**src/rtl/fetch_queue.sv**
```systemverilog
// Instruction fetch stage: prefetches words from an in-order, variable-latency imem
// into a DEPTH-entry queue and hands {instr, pc, pc+4} to decode; redirects flush it.
module fetch_queue #(
  parameter int unsigned DEPTH     = 4,
  parameter int unsigned MAX_OUTST = 2,
  parameter logic [31:0] RESET_PC  = 32'h0
) (
  input  logic        clk_i,
  input  logic        rst_i,
  input  logic        redirect_i,
  input  logic [31:0] redirect_pc_i,
  output logic        imem_req_o,
  output logic [31:0] imem_addr_o,
  input  logic        imem_gnt_i,
  input  logic        imem_rvalid_i,
  input  logic [31:0] imem_rdata_i,
  output logic        id_valid_o,
  input  logic        id_ready_i,
  output logic [31:0] id_instr_o,
  output logic [31:0] id_pc_o,
  output logic [31:0] id_pc_plus4_o
);

  localparam int unsigned CW = $clog2(DEPTH + 1);
  localparam int unsigned AW = $clog2(DEPTH);
  localparam int unsigned PW = (MAX_OUTST > 1) ? $clog2(MAX_OUTST) : 1;

  logic [31:0]   fetch_pc;
  logic [CW-1:0] occ, outst, drop;
  logic [AW-1:0] head, tail;
  logic [31:0]   q_instr [DEPTH];
  logic [31:0]   q_pc    [DEPTH];
  logic [31:0]   pc_fifo [MAX_OUTST];
  logic [PW-1:0] pf_rd, pf_wr;

  logic          fire, resp, push, pop;
  logic [CW:0]   credit_used;

  function automatic logic [PW-1:0] pf_inc(input logic [PW-1:0] p);
    return (p == PW'(MAX_OUTST - 1)) ? '0 : p + PW'(1);
  endfunction

  // Credits count queued entries plus live (non-dropped) requests in flight.
  always_comb begin
    credit_used   = {1'b0, occ} + {1'b0, outst} - {1'b0, drop};
    imem_req_o    = !rst_i && !redirect_i && (outst < CW'(MAX_OUTST))
                    && (credit_used < (CW + 1)'(DEPTH));
    imem_addr_o   = fetch_pc;
    fire          = imem_req_o && imem_gnt_i;
    resp          = imem_rvalid_i && (outst != '0);
    push          = resp && (drop == '0) && !redirect_i;
    id_valid_o    = (occ != '0) && !redirect_i;
    pop           = id_valid_o && id_ready_i;
    id_instr_o    = '0;
    id_pc_o       = '0;
    id_pc_plus4_o = '0;
    if (id_valid_o) begin
      id_instr_o    = q_instr[head];
      id_pc_o       = q_pc[head];
      id_pc_plus4_o = q_pc[head] + 32'd4;
    end
  end

  always_ff @(posedge clk_i or posedge rst_i) begin
    if (rst_i) begin
      fetch_pc <= RESET_PC;
      occ      <= '0;
      outst    <= '0;
      drop     <= '0;
      head     <= '0;
      tail     <= '0;
      pf_rd    <= '0;
      pf_wr    <= '0;
    end else begin
      outst <= outst + CW'(fire) - CW'(resp);
      if (fire) pf_wr <= pf_inc(pf_wr);
      if (resp) pf_rd <= pf_inc(pf_rd);
      if (redirect_i) begin
        // The response landing this cycle is already gone, so it is excluded from drop.
        fetch_pc <= redirect_pc_i & ~32'h3;
        occ      <= '0;
        head     <= '0;
        tail     <= '0;
        drop     <= outst - CW'(resp) + CW'(fire);
      end else begin
        if (fire) fetch_pc <= fetch_pc + 32'd4;
        if (resp && (drop != '0)) drop <= drop - CW'(1);
        if (push) tail <= tail + AW'(1);
        if (pop) head <= head + AW'(1);
        occ <= occ + CW'(push) - CW'(pop);
      end
    end
  end

  always_ff @(posedge clk_i) begin
    if (fire) pc_fifo[pf_wr] <= fetch_pc;
    if (push) begin
      q_instr[tail] <= imem_rdata_i;
      q_pc[tail]    <= pc_fifo[pf_rd];
    end
  end

  a_rvalid_outst: assert property (@(posedge clk_i) disable iff (rst_i)
    !(imem_rvalid_i && (outst == '0)));
  a_push_full: assert property (@(posedge clk_i) disable iff (rst_i)
    !(push && !pop && (occ == CW'(DEPTH))));

endmodule

```
**config.mk**
```make
export PLATFORM = ihp-sg13g2
export DESIGN_NAME = fetch_queue
export DESIGN_NICKNAME = d
export VERILOG_FILES = /design/src/rtl/fetch_queue.sv
export SDC_FILE = /design/constraint.sdc
export NUM_CORES = 1
export LEC_CHECK = 0
export ABC_AREA = 1
export BUFFER_PORTS_ARGS = -buffer_cell sg13g2_buf_2
export CAP_MARGIN = 10
export CORE_ASPECT_RATIO = 1.25
export CORE_MARGIN = 17
export CORE_UTILIZATION = 30
export CTS_BUF_LIST = sg13g2_buf_8
export DETAILED_ROUTE_END_ITERATION = 8
export HOLD_SLACK_MARGIN = 0.06
export PLACE_DENSITY_LB_ADDON = 0.25
export SYNTH_ARGS = -nofsm -noshare
export SYNTH_HDL_FRONTEND = slang
export SYNTH_SLANG_ARGS = --single-unit
```
**constraint.sdc**
```tcl
create_clock -name clk_i -period 2.7 [get_ports clk_i]
set_input_delay 0 -clock clk_i [delete_from_list [all_inputs] [get_ports clk_i]]
set_output_delay 0 -clock clk_i [all_outputs]
set_load 0.1 [all_outputs]
```
### After elaboration in Yosys (flattened, before gate mapping)

Memory sizes are Yosys's and may differ from the RTL's.
Cells that the tools add are included.

| storage, ports and cells | value |
|---|---|
| bits of input ports | 70 |
| output and inout bits | 130 |
| memory bits (writable) | 320 |
| bits in registers | 47 |
| memories | 3 |
| word-level logic and storage cells | 66 |

| cells by class | value |
|---|---|
| reduce and logical (&&, ||, !) cells | 20 |
| muxes and demuxes | 18 |
| magnitude comparators | 2 |
| $add $sub $neg | 15 |

Memories:

| memory | words | bits a word | read ports | clocked after Yosys merged registers in | wr ports | line | text |
|---|---|---|---|---|---|---|---|
| q_instr | 4 | 32 | 1 | 0 | 1 | 31 | `logic [31:0] q_instr [DEPTH];` |
| q_pc | 4 | 32 | 1 | 0 | 1 | 32 | `logic [31:0] q_pc [DEPTH];` |
| pc_fifo | 2 | 32 | 1 | 0 | 1 | 33 | `logic [31:0] pc_fifo [MAX_OUTST];` |

Operators by type and width:

| operator | count |
|---|---|
| $mux 32 | 5 |
| $add 32x3->32 const B | 2 |
| $logic_and 1x1->1 | 10 |
| $add 3x1->3 | 3 |
| $mux 3 | 3 |
| $reduce_bool 3->1 | 3 |
| $sub 3x1->3 | 3 |
| $mux 2 | 4 |
| $reduce_bool 2->1 | 4 |
| $mux 1 | 6 |
| $add 2x1->2 const B | 2 |
| $add 3x3->4 | 1 |
| $lt 4x3->1 const B | 1 |
| $sub 4x3->4 | 1 |
| $logic_not 3->1 | 1 |
| $lt 3x2->1 const B | 1 |
| $sub 3x1->3 const B | 1 |
| $add 1x1->1 const B | 2 |
| $logic_not 1->1 | 2 |

### Longest topological paths before layout

Gate-level depths: netlist of run 1.

| depth | value |
|---|---|
| depth after elaboration | 7 |
| gate-level depth with buffers | 20 |
| mapped depth without buffers | 18 |

### Worst setup path after synthesis of run 1

Ideal clock, no wire load.

| path | value |
|---|---|
| path type | reg-to-output |
| start | register head[0] |
| end | output port id_pc_plus4_o[25] |
| cell stages (with the launch flop) | 14 |
| path buffers | 8 |
| data arrival time | 2.877 ns |
| slack | -0.177 ns |
| required time | 2.700 ns |
| path through | dfrbpq_1 > buf_16 > buf_8 > buf_1 > buf_2 > buf_1 > buf_1 > buf_1 > buf_1 > o21ai_1 > nand2_1 > nor2_1 > a21oi_1 > nor2_1 |

| between the ends | value |
|---|---|
| longest elaborated chain between the ends | 3 |

Ends and longest elaborated chain:

| element | line | text |
|---|---|---|
| start, declared | 30 | `logic [AW-1:0] head, tail;` |
| start signal, assigned | 89 | `if (pop) head <= head + AW'(1);` |
| $mem_v2 4x32 | n/a |  |
| $add 32x3->32 | 60 | `id_pc_plus4_o = q_pc[head] + 32'd4;` |
| $mux 32 | 57 | `if (id_valid_o) begin` |
| end, declared | 21 | `output logic [31:0] id_pc_plus4_o` |

No other way between the ends.

### Worst setup path after layout of run 1

| path | value |
|---|---|
| start | register head[0] |
| end | output port id_pc_plus4_o[31] |

The elaborated chain is that of the path after synthesis.

==> metrics.txt, run 1 <==
Slew @ Worst Pin=0.703 ns; crit end category=primary output; sequential area share after synthesis=0.541; Mapped Avg Cell Area=15.2 um2; Worst VDD drop=0.0142 V; WL final=72500 um; Via density=5.43; Final Max Tran Viols=0; Slowest Stage Delay on Critical Path=0.23 ns; P&R area growth vs syn=28.4%; Finish-stage setup viols=9; Die X=326 um; port bufs=191; crit path cell chain=buf_8 > inv_16 > buf_16 > nand2_2 > nand3_1 > nand2_2 > nor2_2 > nand4_1 > buf_2 > nor3_2 > nand4_1 > buf_2 > nor3_2 > nand4_1 > buf_4 > nor3_2 > nand3_1 > inv_2 > nand2_2 > buf_2 > nor3_2 > nand2_1 > nand2_2 > buf_16; Yosys top cell by area=dfrbpq_1; Lkg Pwr=4260 nW; # Taps=0; CTS tree=built; Max-Cap Viols=0; Cell Area, Placed=37500 um2; crit path kind=reg2out; slew margin rel.=0.719; clock tree buffer depth=3; Synth area leaders=dfrbpq_1, o21ai_1, nand2_1; run status=complete, but fails checks; largest net degree at the start of global routing=9; clock root buffer=buf_8; HPWL after DPL=55200 um; total power draw=17.3 mW; Worst Path Max Fanout=6; antenna violations before repair=0; Overall Global Routing Usage=0.0723; Primary FF master, synth=dfrbpq_1; DP Worst Slack=-0.0548 ns; # fillers=6763; non-filler cells, final=2877; ratio of cells with drive above 1 in the final layout=0.130; Antenna Nets Post-Route=0; Clock Latency Late Sink=0.32 ns; min-delay worst type=in2reg; Final Skew=0.0132 ns; fmax=352 MHz; RePlAce Congestion=0.544; endpoints failing hold=0; crit path buf inv count=9; GR Overflow Total=0; DIE AREA=130000 um2; PD cells=420 nW/um2; placed insts=2659; Core ar.=106000 um2; setup total negative slack=-0.743 ns; multi-input logic area=12300 um2; critical path's top delay family=simple AND/OR/NAND/NOR gates; Die Y=399 um; final worst slack=-0.140 ns; DR WL/cell=25.2 um; RSZ-0062 raised after global routing=yes; drt pass-1 iters=4; Nets=2943; FF+latch count, synth=353; fin crit share=1.05; diode count=0; Worst-path clk slew=0.04 ns; via count=15600; Syn Std Cell Area=32000 um2; first-pass GRT wire length=111000 um; post-synthesis cell type count=32; startpoint class of the critical path=flop; initial detailed-routing violation count=726; design area=41100 um2; H-tree depth=3; Yosys top cell area share=0.541; Worst EP required=2.70 ns; vias in the first global route=16200; cell count after synthesis=2110; starting density of the core=0.302; failing checks=negative setup slack; fin crit period=2.84 ns; register area=17300 um2; Sink Count=353; CTS Buf Count=54; max-fanout violation count=0; Post-route DRC=0; slowest CP cell=dfrbpq_2; I/O pin count=200; Arr. time, crit path=2.84 ns; synthesis warning total=1; num rows=96
[placed cells by master, fill, tap and decap left out, types with 28 or more instances in the layout]
| cell | instances |
|---|---|
| a21oi_1 | 177 |
| a22oi_1 | 29 |
| buf_1 | 281 |
| buf_16 | 32 |
| buf_2 | 182 |
| buf_8 | 82 |
| dfrbpq_1 | 351 |
| dlygate4sd3_1 | 65 |
| inv_1 | 166 |
| nand2_1 | 361 |
| nand2b_1 | 105 |
| nand3_1 | 81 |
| nor2_1 | 115 |
| o21ai_1 | 369 |
| tiehi | 308 |
| xnor2_1 | 28 |
[metal layers]
metal / vias to the layer above / GRT usage / routed length, um
Metal3: 231 / 0.124 / 34500
Metal4: 2 / 0.00359 / 1450
Metal2: 7024 / 0.166 / 36500
Metal5: - / 0 / 1
Metal1: 8352 / - / -
[state kept, by name, indices dropped and copies added, names as in the netlist]
register     cells
drop             3
pf_wr            1
tail             2
q_instr        128
q_pc           120
pf_rd            1
pc_fifo         60
outst            3
imem_addr_o     30
head             2
occ              3
[cell families (layout without fill, tap and decap cells)]
| kind of cell | count (synthesis) | count (layout) | synth area share |
|---|---|---|---|
| mux | 5 | 5 | 0.00284 |
| buf+inv | 365 | 820 | 0.0806 |
| xor+xnor | 30 | 30 | 0.0136 |
| simple gates | 775 | 775 | 0.195 |
| other cells | 2 | 314 | 0.000454 |
| flops | 353 | 353 | 0.541 |
| compound gates | 580 | 580 | 0.166 |
[where the power goes]
part | switching (mW) | total, mW | internal (mW)
registers | 0.427 | 9.05 | 8.62
logic | 3.43 | 5.29 | 1.87
clock network | 1.36 | 2.92 | 1.56
[final timing paths]
kind                       depth (start not counted)           endpoint            from  slack [ns]
max in group asynchronous                          4            head[1]           rst_i        2.02
hold reg to reg                                    2        q_pc[1][18]     q_pc[1][18]        0.29
hold / removal                                     5     pc_fifo[1][31]      imem_gnt_i         0.1
min in group asynchronous                          2    imem_addr_o[14]           rst_i        0.11
setup / recovery                                  24  id_pc_plus4_o[31]         head[0]       -0.14
setup reg to reg                                  20    imem_addr_o[31]  imem_addr_o[3]        0.33
[repair_timing]
| item | 4_1_cts | 5_1_grt |
|---|---|---|
| resized for setup | 43 | 56 |
| setup endpoints to repair | 31 | 37 |
| pin swaps | 11 | 23 |
| hold endpoints to repair | 165 | 0 |
| hold buffers | 65 | 0 |
| setup buffers | 101 | 22 |
[worst register-to-register path, stage by stage (launching register included)]
cell      delay, ns
dfrbpq_1       0.22
nand3_1        0.16
nor2_2         0.12
nand3_1        0.15
nor2_2         0.09
nand2_2        0.10
nor2_2         0.09
nand4_1        0.18
nor2_2         0.12
nand4_1        0.10
buf_2          0.11
nor2_2         0.07
nand4_1        0.14
buf_2          0.13
nor3_2         0.10
and2_1         0.15
nand2_1        0.06
nand2_1        0.04
nand2_1        0.05
nand2_1        0.04
nand2_1        0.04
[cell type report]
cell class	instances	area share
clock buffers	57	0.0327
clock inverters	3	0.000530
inverters	169	0.0233
multi-input cells	1390	0.299
flip-flops and latches	353	0.421
tie cells	314	0.0555
repair buffers	591	0.168
[Yosys cell counts, types with 10 or more instances]
cell type / number
nor2_1: 126
inv_1: 165
a21oi_1: 180
nand3_1: 81
and2_1: 12
buf_1: 176
nor3_1: 33
xnor2_1: 28
nand2b_1: 105
nand2_1: 373
buf_4: 10
dfrbpq_1: 353
a22oi_1: 29
o21ai_1: 369
[stage by stage]
stage / hold slack [ns] / util
5_1_grt: 0.107 / 0.388
3_5_place_dp: 0.171 / 0.354
4_1_cts: 0.0720 / 0.386
6_report: 0.0959 / 0.388
2_1_floorplan: 0.0994 / -
3_3_place_gp: 0.168 / 0.354
(Power assumes the default switching activity.)
==> run 2, diff against run 1 <==
--- a/config.mk
+++ b/config.mk
@@ -14,7 +14,8 @@
 export CTS_BUF_LIST = sg13g2_buf_8
 export DETAILED_ROUTE_END_ITERATION = 8
 export HOLD_SLACK_MARGIN = 0.06
-export PLACE_DENSITY_LB_ADDON = 0.25
+export SETUP_SLACK_MARGIN = 0.5
+export SKIP_CTS_REPAIR_TIMING = 1
 export SYNTH_ARGS = -nofsm -noshare
 export SYNTH_HDL_FRONTEND = slang
 export SYNTH_SLANG_ARGS = --single-unit
==> run 2 against run 1 <==
  * The flow still finishes with violations (negative setup slack)
  * Global-route usage decreased by 0.59 points
  * Non-clock buffer count fell by 34
  * Cell area is 1.4% higher
  * Sequential share of layout area shrank 0.56 points
  * Clock skew down 0.0022 ns
  * Register-to-register slack worse by 0.05 ns
  * Setup slack got worse by 0.058 ns
  * Total power hardly changed
  * Clock-buffer cell count unchanged
  * Combinational power is essentially flat
  * Highest routed layer unchanged
==> metrics.txt, run 2 (synthesis gave the netlist of run 1 again) <==
fin crit share=1.07; vias in the first global route=15200; Worst Path Max Fanout=8; Worst VDD drop=0.0164 V; Largest register FFs=128; largest register by flop count=q_instr; design area=41600 um2; register area=17300 um2; biggest registers after layout=q_instr x128, q_pc x120, pc_fifo x60; Sink Count=353; Slew @ Worst Pin=0.416 ns; RSZ-0062 raised after global routing=yes; startpoint class of the critical path=flop; max-fanout violation count=0; Die X=326 um; PD cells=414 nW/um2; drt pass-1 iters=4; Worst Reg-to-Reg Cells=16; HPWL after DPL=53100 um; num rows=96; GR Overflow Total=0; most frequent cells in the layout=o21ai_1, nand2_1, dfrbpq_1, tiehi, buf_1; Slowest Stage Delay on Critical Path=0.21 ns; Arr. time, crit path=2.90 ns; crit path cell chain=buf_8 > inv_16 > buf_16 > nand2_2 > nand3_1 > nand2_2 > nor2_2 > nand4_1 > nor3_2 > nand4_1 > buf_2 > nor3_2 > buf_8 > nand4_1 > nor3_2 > nand3_1 > buf_2 > inv_4 > nand2_2 > nor2_2 > nor2b_2 > nor3_2 > buf_16; Worst-path clk slew=0.04 ns; RePlAce Congestion=0.539; Overall Global Routing Usage=0.0664; DR WL/cell=24.1 um; largest net degree at the start of global routing=9; clock tree buffer depth=3; initial detailed-routing violation count=481; min-delay worst type=in2async; Finish-stage setup viols=9; Final Max Tran Viols=0; final worst slack=-0.198 ns; endpoints failing hold=0; clock root buffer=buf_8; most common cell after layout, fill and taps aside=o21ai_1; first-pass GRT wire length=102000 um; run status=complete, but fails checks; crit path kind=reg2out; Lkg Pwr=4260 nW; DIE AREA=130000 um2; fmax=345 MHz; Clock Latency Late Sink=0.32 ns; failing checks=negative setup slack; crit end category=primary output; Post-route DRC=0; Nets=2909; Via density=5.27; I/O pin count=200; Final Skew=0.0110 ns; port bufs=191; setup total negative slack=-0.933 ns; starting density of the core=0.302; most used cell along the critical path=nor3_2; multi-input logic area=12400 um2; CTS tree=built; Die Y=399 um; antenna violations before repair=0; fin crit period=2.90 ns; ratio of cells with drive above 1 in the final layout=0.144; Antenna Nets Post-Route=0; P&R area growth vs syn=30.3%; WL final=68600 um; # fillers=6602; slowest CP cell=dfrbpq_2; via count=15000; Worst EP required=2.70 ns; diode count=0; CTS Buf Count=54; Core ar.=106000 um2; slew margin rel.=0.834; Cell Area, Placed=38300 um2; Max-Cap Viols=0; H-tree depth=3; # Taps=0
-- run 2: cell count changes in the layout (fill, tap and decap cells not counted), moves of 3 or more --
cell      change
buf_8        -11
dfrbpq_1      -6
buf_2        -14
nor2_1        -6
buf_16       +21
nor3_1        -8
inv_1         -4
nor2b_2       +3
nor2_2        +6
buf_1        -43
nor2b_1       -3
dfrbpq_2      +6
buf_4        +12
nor3_2        +8
-- run 2: stage by stage --
| stage | power [mW] | cells | utilization | setup slack, ns | hold WS (ns) |
|---|---|---|---|---|---|
| final | 17.3 | 2842 | 0.394 | -0.198 | 0.164 |
| after global routing | 18.1 | 2842 | 0.394 | -0.412 | 0.188 |
| after CTS | 17.1 | 2710 | 0.375 | -0.328 | -0.186 |
| after detailed placement | 14.2 | 2651 | 0.362 | 0.0559 | 0.168 |
| after global placement | 14.1 | 2651 | 0.362 | 0.0964 | 0.165 |
| after floorplan | 12.6 | 2422 | - | 0.159 | 0.0994 |
-- run 2: path summary, 6_finish.rpt --
kind	slack, ns	to	start
max	-0.20	id_pc_plus4_o[28]	head[0]
max in group asynchronous	1.83	imem_addr_o[13]	rst_i
min	0.16	outst[2]	rst_i
min in group clk_i	0.19	imem_addr_o[4]	rst_i
min reg2reg	0.28	pc_fifo[0][23]	pc_fifo[0][23]
max reg2reg	0.28	imem_addr_o[29]	imem_addr_o[4]
-- run 2: critical path: cells and delay by family (launching register included) --
family | cells | cell delay [ns]
flip-flops | 1 | 0.21
buffers and inverters | 8 | 0.70
AND/OR/NAND/NOR | 15 | 1.67
-- run 2: metal layers --
layer,up-vias,GRT usage,routed length (um)
Metal5,-,0,5
Metal4,2,0,733
Metal3,108,0.124,34900
Metal2,6575,0.143,32900
Metal1,8290,-,-
-- run 2: final cells by class --
class | instances | area share
Clock buffer | 57 | 0.0323
Inverter | 169 | 0.0234
Timing Repair Buffer | 557 | 0.176
Multi-Input combinational cell | 1390 | 0.298
Clock inverter | 2 | 0.000566
Tie cell | 314 | 0.0547
Sequential cell | 353 | 0.416
-- run 2: report_power, final --
| part | total, mW | switching (mW) | internal, mW |
|---|---|---|---|
| clock | 2.91 | 1.34 | 1.56 |
| combinational | 5.30 | 3.39 | 1.92 |
| sequential | 9.04 | 0.418 | 8.63 |
| total | 17.3 | 5.15 | 12.1 |
==> run 3, diff against run 2 <==
--- a/config.mk
+++ b/config.mk
@@ -14,7 +14,6 @@
 export CTS_BUF_LIST = sg13g2_buf_8
 export DETAILED_ROUTE_END_ITERATION = 8
 export HOLD_SLACK_MARGIN = 0.06
-export SETUP_SLACK_MARGIN = 0.5
 export SKIP_CTS_REPAIR_TIMING = 1
 export SYNTH_ARGS = -nofsm -noshare
 export SYNTH_HDL_FRONTEND = slang
==> constraint.sdc (replaced) <==
create_clock -name clk_i -period 3.7 [get_ports clk_i]
set_input_delay 0 -clock clk_i [delete_from_list [all_inputs] [get_ports clk_i]]
set_output_delay 0 -clock clk_i [all_outputs]
set_load 0.1 [all_outputs]
==> run 3 against run 2 <==
  * Critical path depth down 2
  * Largest cell class unchanged
  * The run now ends clean
  * Setup slack better by 0.53 ns
  * Sequential power down 27%
  * Clock power down 27%
==> metrics.txt, run 3 (synthesis gave the netlist of run 1 again) <==
run status=finished clean; clock tree buffer depth=3; largest net degree at the start of global routing=9; hold path depth=4; slew margin rel.=0.751; Worst Path Max Fanout=8; Final Skew=0.0147 ns; Crit. Startpoint=head[0]; P&R area growth vs syn=21.7%; Slowest Stage Delay on Critical Path=0.33 ns; Final Max Tran Viols=0; Cell Area, Placed=36400 um2; Sink Count=353; Worst Reg-to-Reg Cells=18; crit path kind=reg2out; fmax=297 MHz; endpoints failing hold=0; Largest register FFs=128; placed insts=2624; slowest CP cell=dfrbpq_1; # Taps=0; # fillers=6781; crit end category=primary output; Worst VDD drop=0.00613 V; max-fanout violation count=0; RSZ-0062 raised after global routing=no; GR Overflow Total=0; fin crit share=0.909; Core ar.=106000 um2; H-tree depth=3; most used cell along the critical path=buf_1; port bufs=191; most common cell after layout, fill and taps aside=nand2_1; most frequent cells in the layout=nand2_1, o21ai_1, dfrbpq_1, tiehi, buf_1; ratio of cells with drive above 1 in the final layout=0.104; DP Worst Slack=0.392 ns; Nets=2818; Post-route DRC=0; PD cells=310 nW/um2; total power draw=12.1 mW; Worst-path clk slew=0.04 ns; vias in the first global route=15000; R2R Path Start=imem_addr_o[3]; via count=14800; DR WL/cell=24.1 um; WL final=66400 um; setup total negative slack=0 ns; RePlAce Congestion=0.546; final worst slack=0.337 ns; Antenna Nets Post-Route=0; I/O pin count=200; CTS tree=built; Final Util=0.368; Max-Cap Viols=0; startpoint class of the critical path=flop; Via density=5.36; Die X=326 um; Hold Path Origin=imem_gnt_i; Worst EP required=3.70 ns; CTS Buf Count=54; largest register by flop count=q_instr; fin crit period=3.36 ns; Slew @ Worst Pin=0.624 ns; biggest registers after layout=q_instr x128, q_pc x120, pc_fifo x60; min-delay worst type=in2reg; Overall Global Routing Usage=0.0650; first-pass GRT wire length=100000 um; Arr. time, crit path=3.36 ns; antenna violations before repair=0; Clock Latency Late Sink=0.32 ns; Die Y=399 um; WHS=0.128 ns; DIE AREA=130000 um2; starting density of the core=0.302; initial detailed-routing violation count=489; non-filler cells, final=2753; HPWL after DPL=51800 um; clock root buffer=buf_8; design area=38900 um2; Finish-stage setup viols=0; diode count=0; drt pass-1 iters=4; num rows=96; Lkg Pwr=4360 nW; crit path cell chain=buf_2 > buf_1 > buf_1 > buf_1 > buf_1 > buf_1 > buf_1 > nand2_1 > nand3_1 > nand2_1 > inv_1 > nand4_1 > buf_4 > nor3_2 > nand3_1 > inv_2 > nand2_2 > nor2_2 > nor2b_1 > nor3_2 > buf_16
-- run 3: path summary, 6_finish.rpt --
check                               endpoint  slack (ns)
hold / removal                      outst[0]        0.13
min in group asynchronous           outst[0]        0.18
setup reg to reg             imem_addr_o[31]        1.16
hold reg to reg               q_instr[1][14]        0.29
setup / recovery           id_pc_plus4_o[28]        0.34
max in group asynchronous    imem_addr_o[21]        2.59
-- run 3: critical path: cells and delay by family (launching register included) --
kind / cells / cell delay (ns)
DFF: 1 / 0.33
buffers and inverters: 11 / 1.66
and+or+nand+nor: 10 / 1.06
-- run 3: report_power, final --
group	internal, mW	switching, mW	total, mW
logic	1.03	2.33	3.37
clock network	1.14	0.972	2.11
registers	6.29	0.308	6.60
-- run 3: layer usage --
layer / global-route usage / wire, um / vias up / part of all wire
Metal3: 0.119 / 33400 / 139 / 0.50
Metal2: 0.142 / 32100 / 6507 / 0.48
Metal1: - / - / 8112 / -
Metal4: 0.000196 / 837 / 2 / 0.013
Metal5: 0 / 30 / - / 0.00045
-- run 3: cell type report --
class,count,area (um2),share of cell area
clock inverter,4,27.2,0.000700
timing repair buffer,466,4900,0.126
tie,314,2280,0.0586
sequential,353,17300,0.444
clock buffer,57,1340,0.0346
multi-input combinational,1390,12100,0.311
inverter,169,954,0.0245
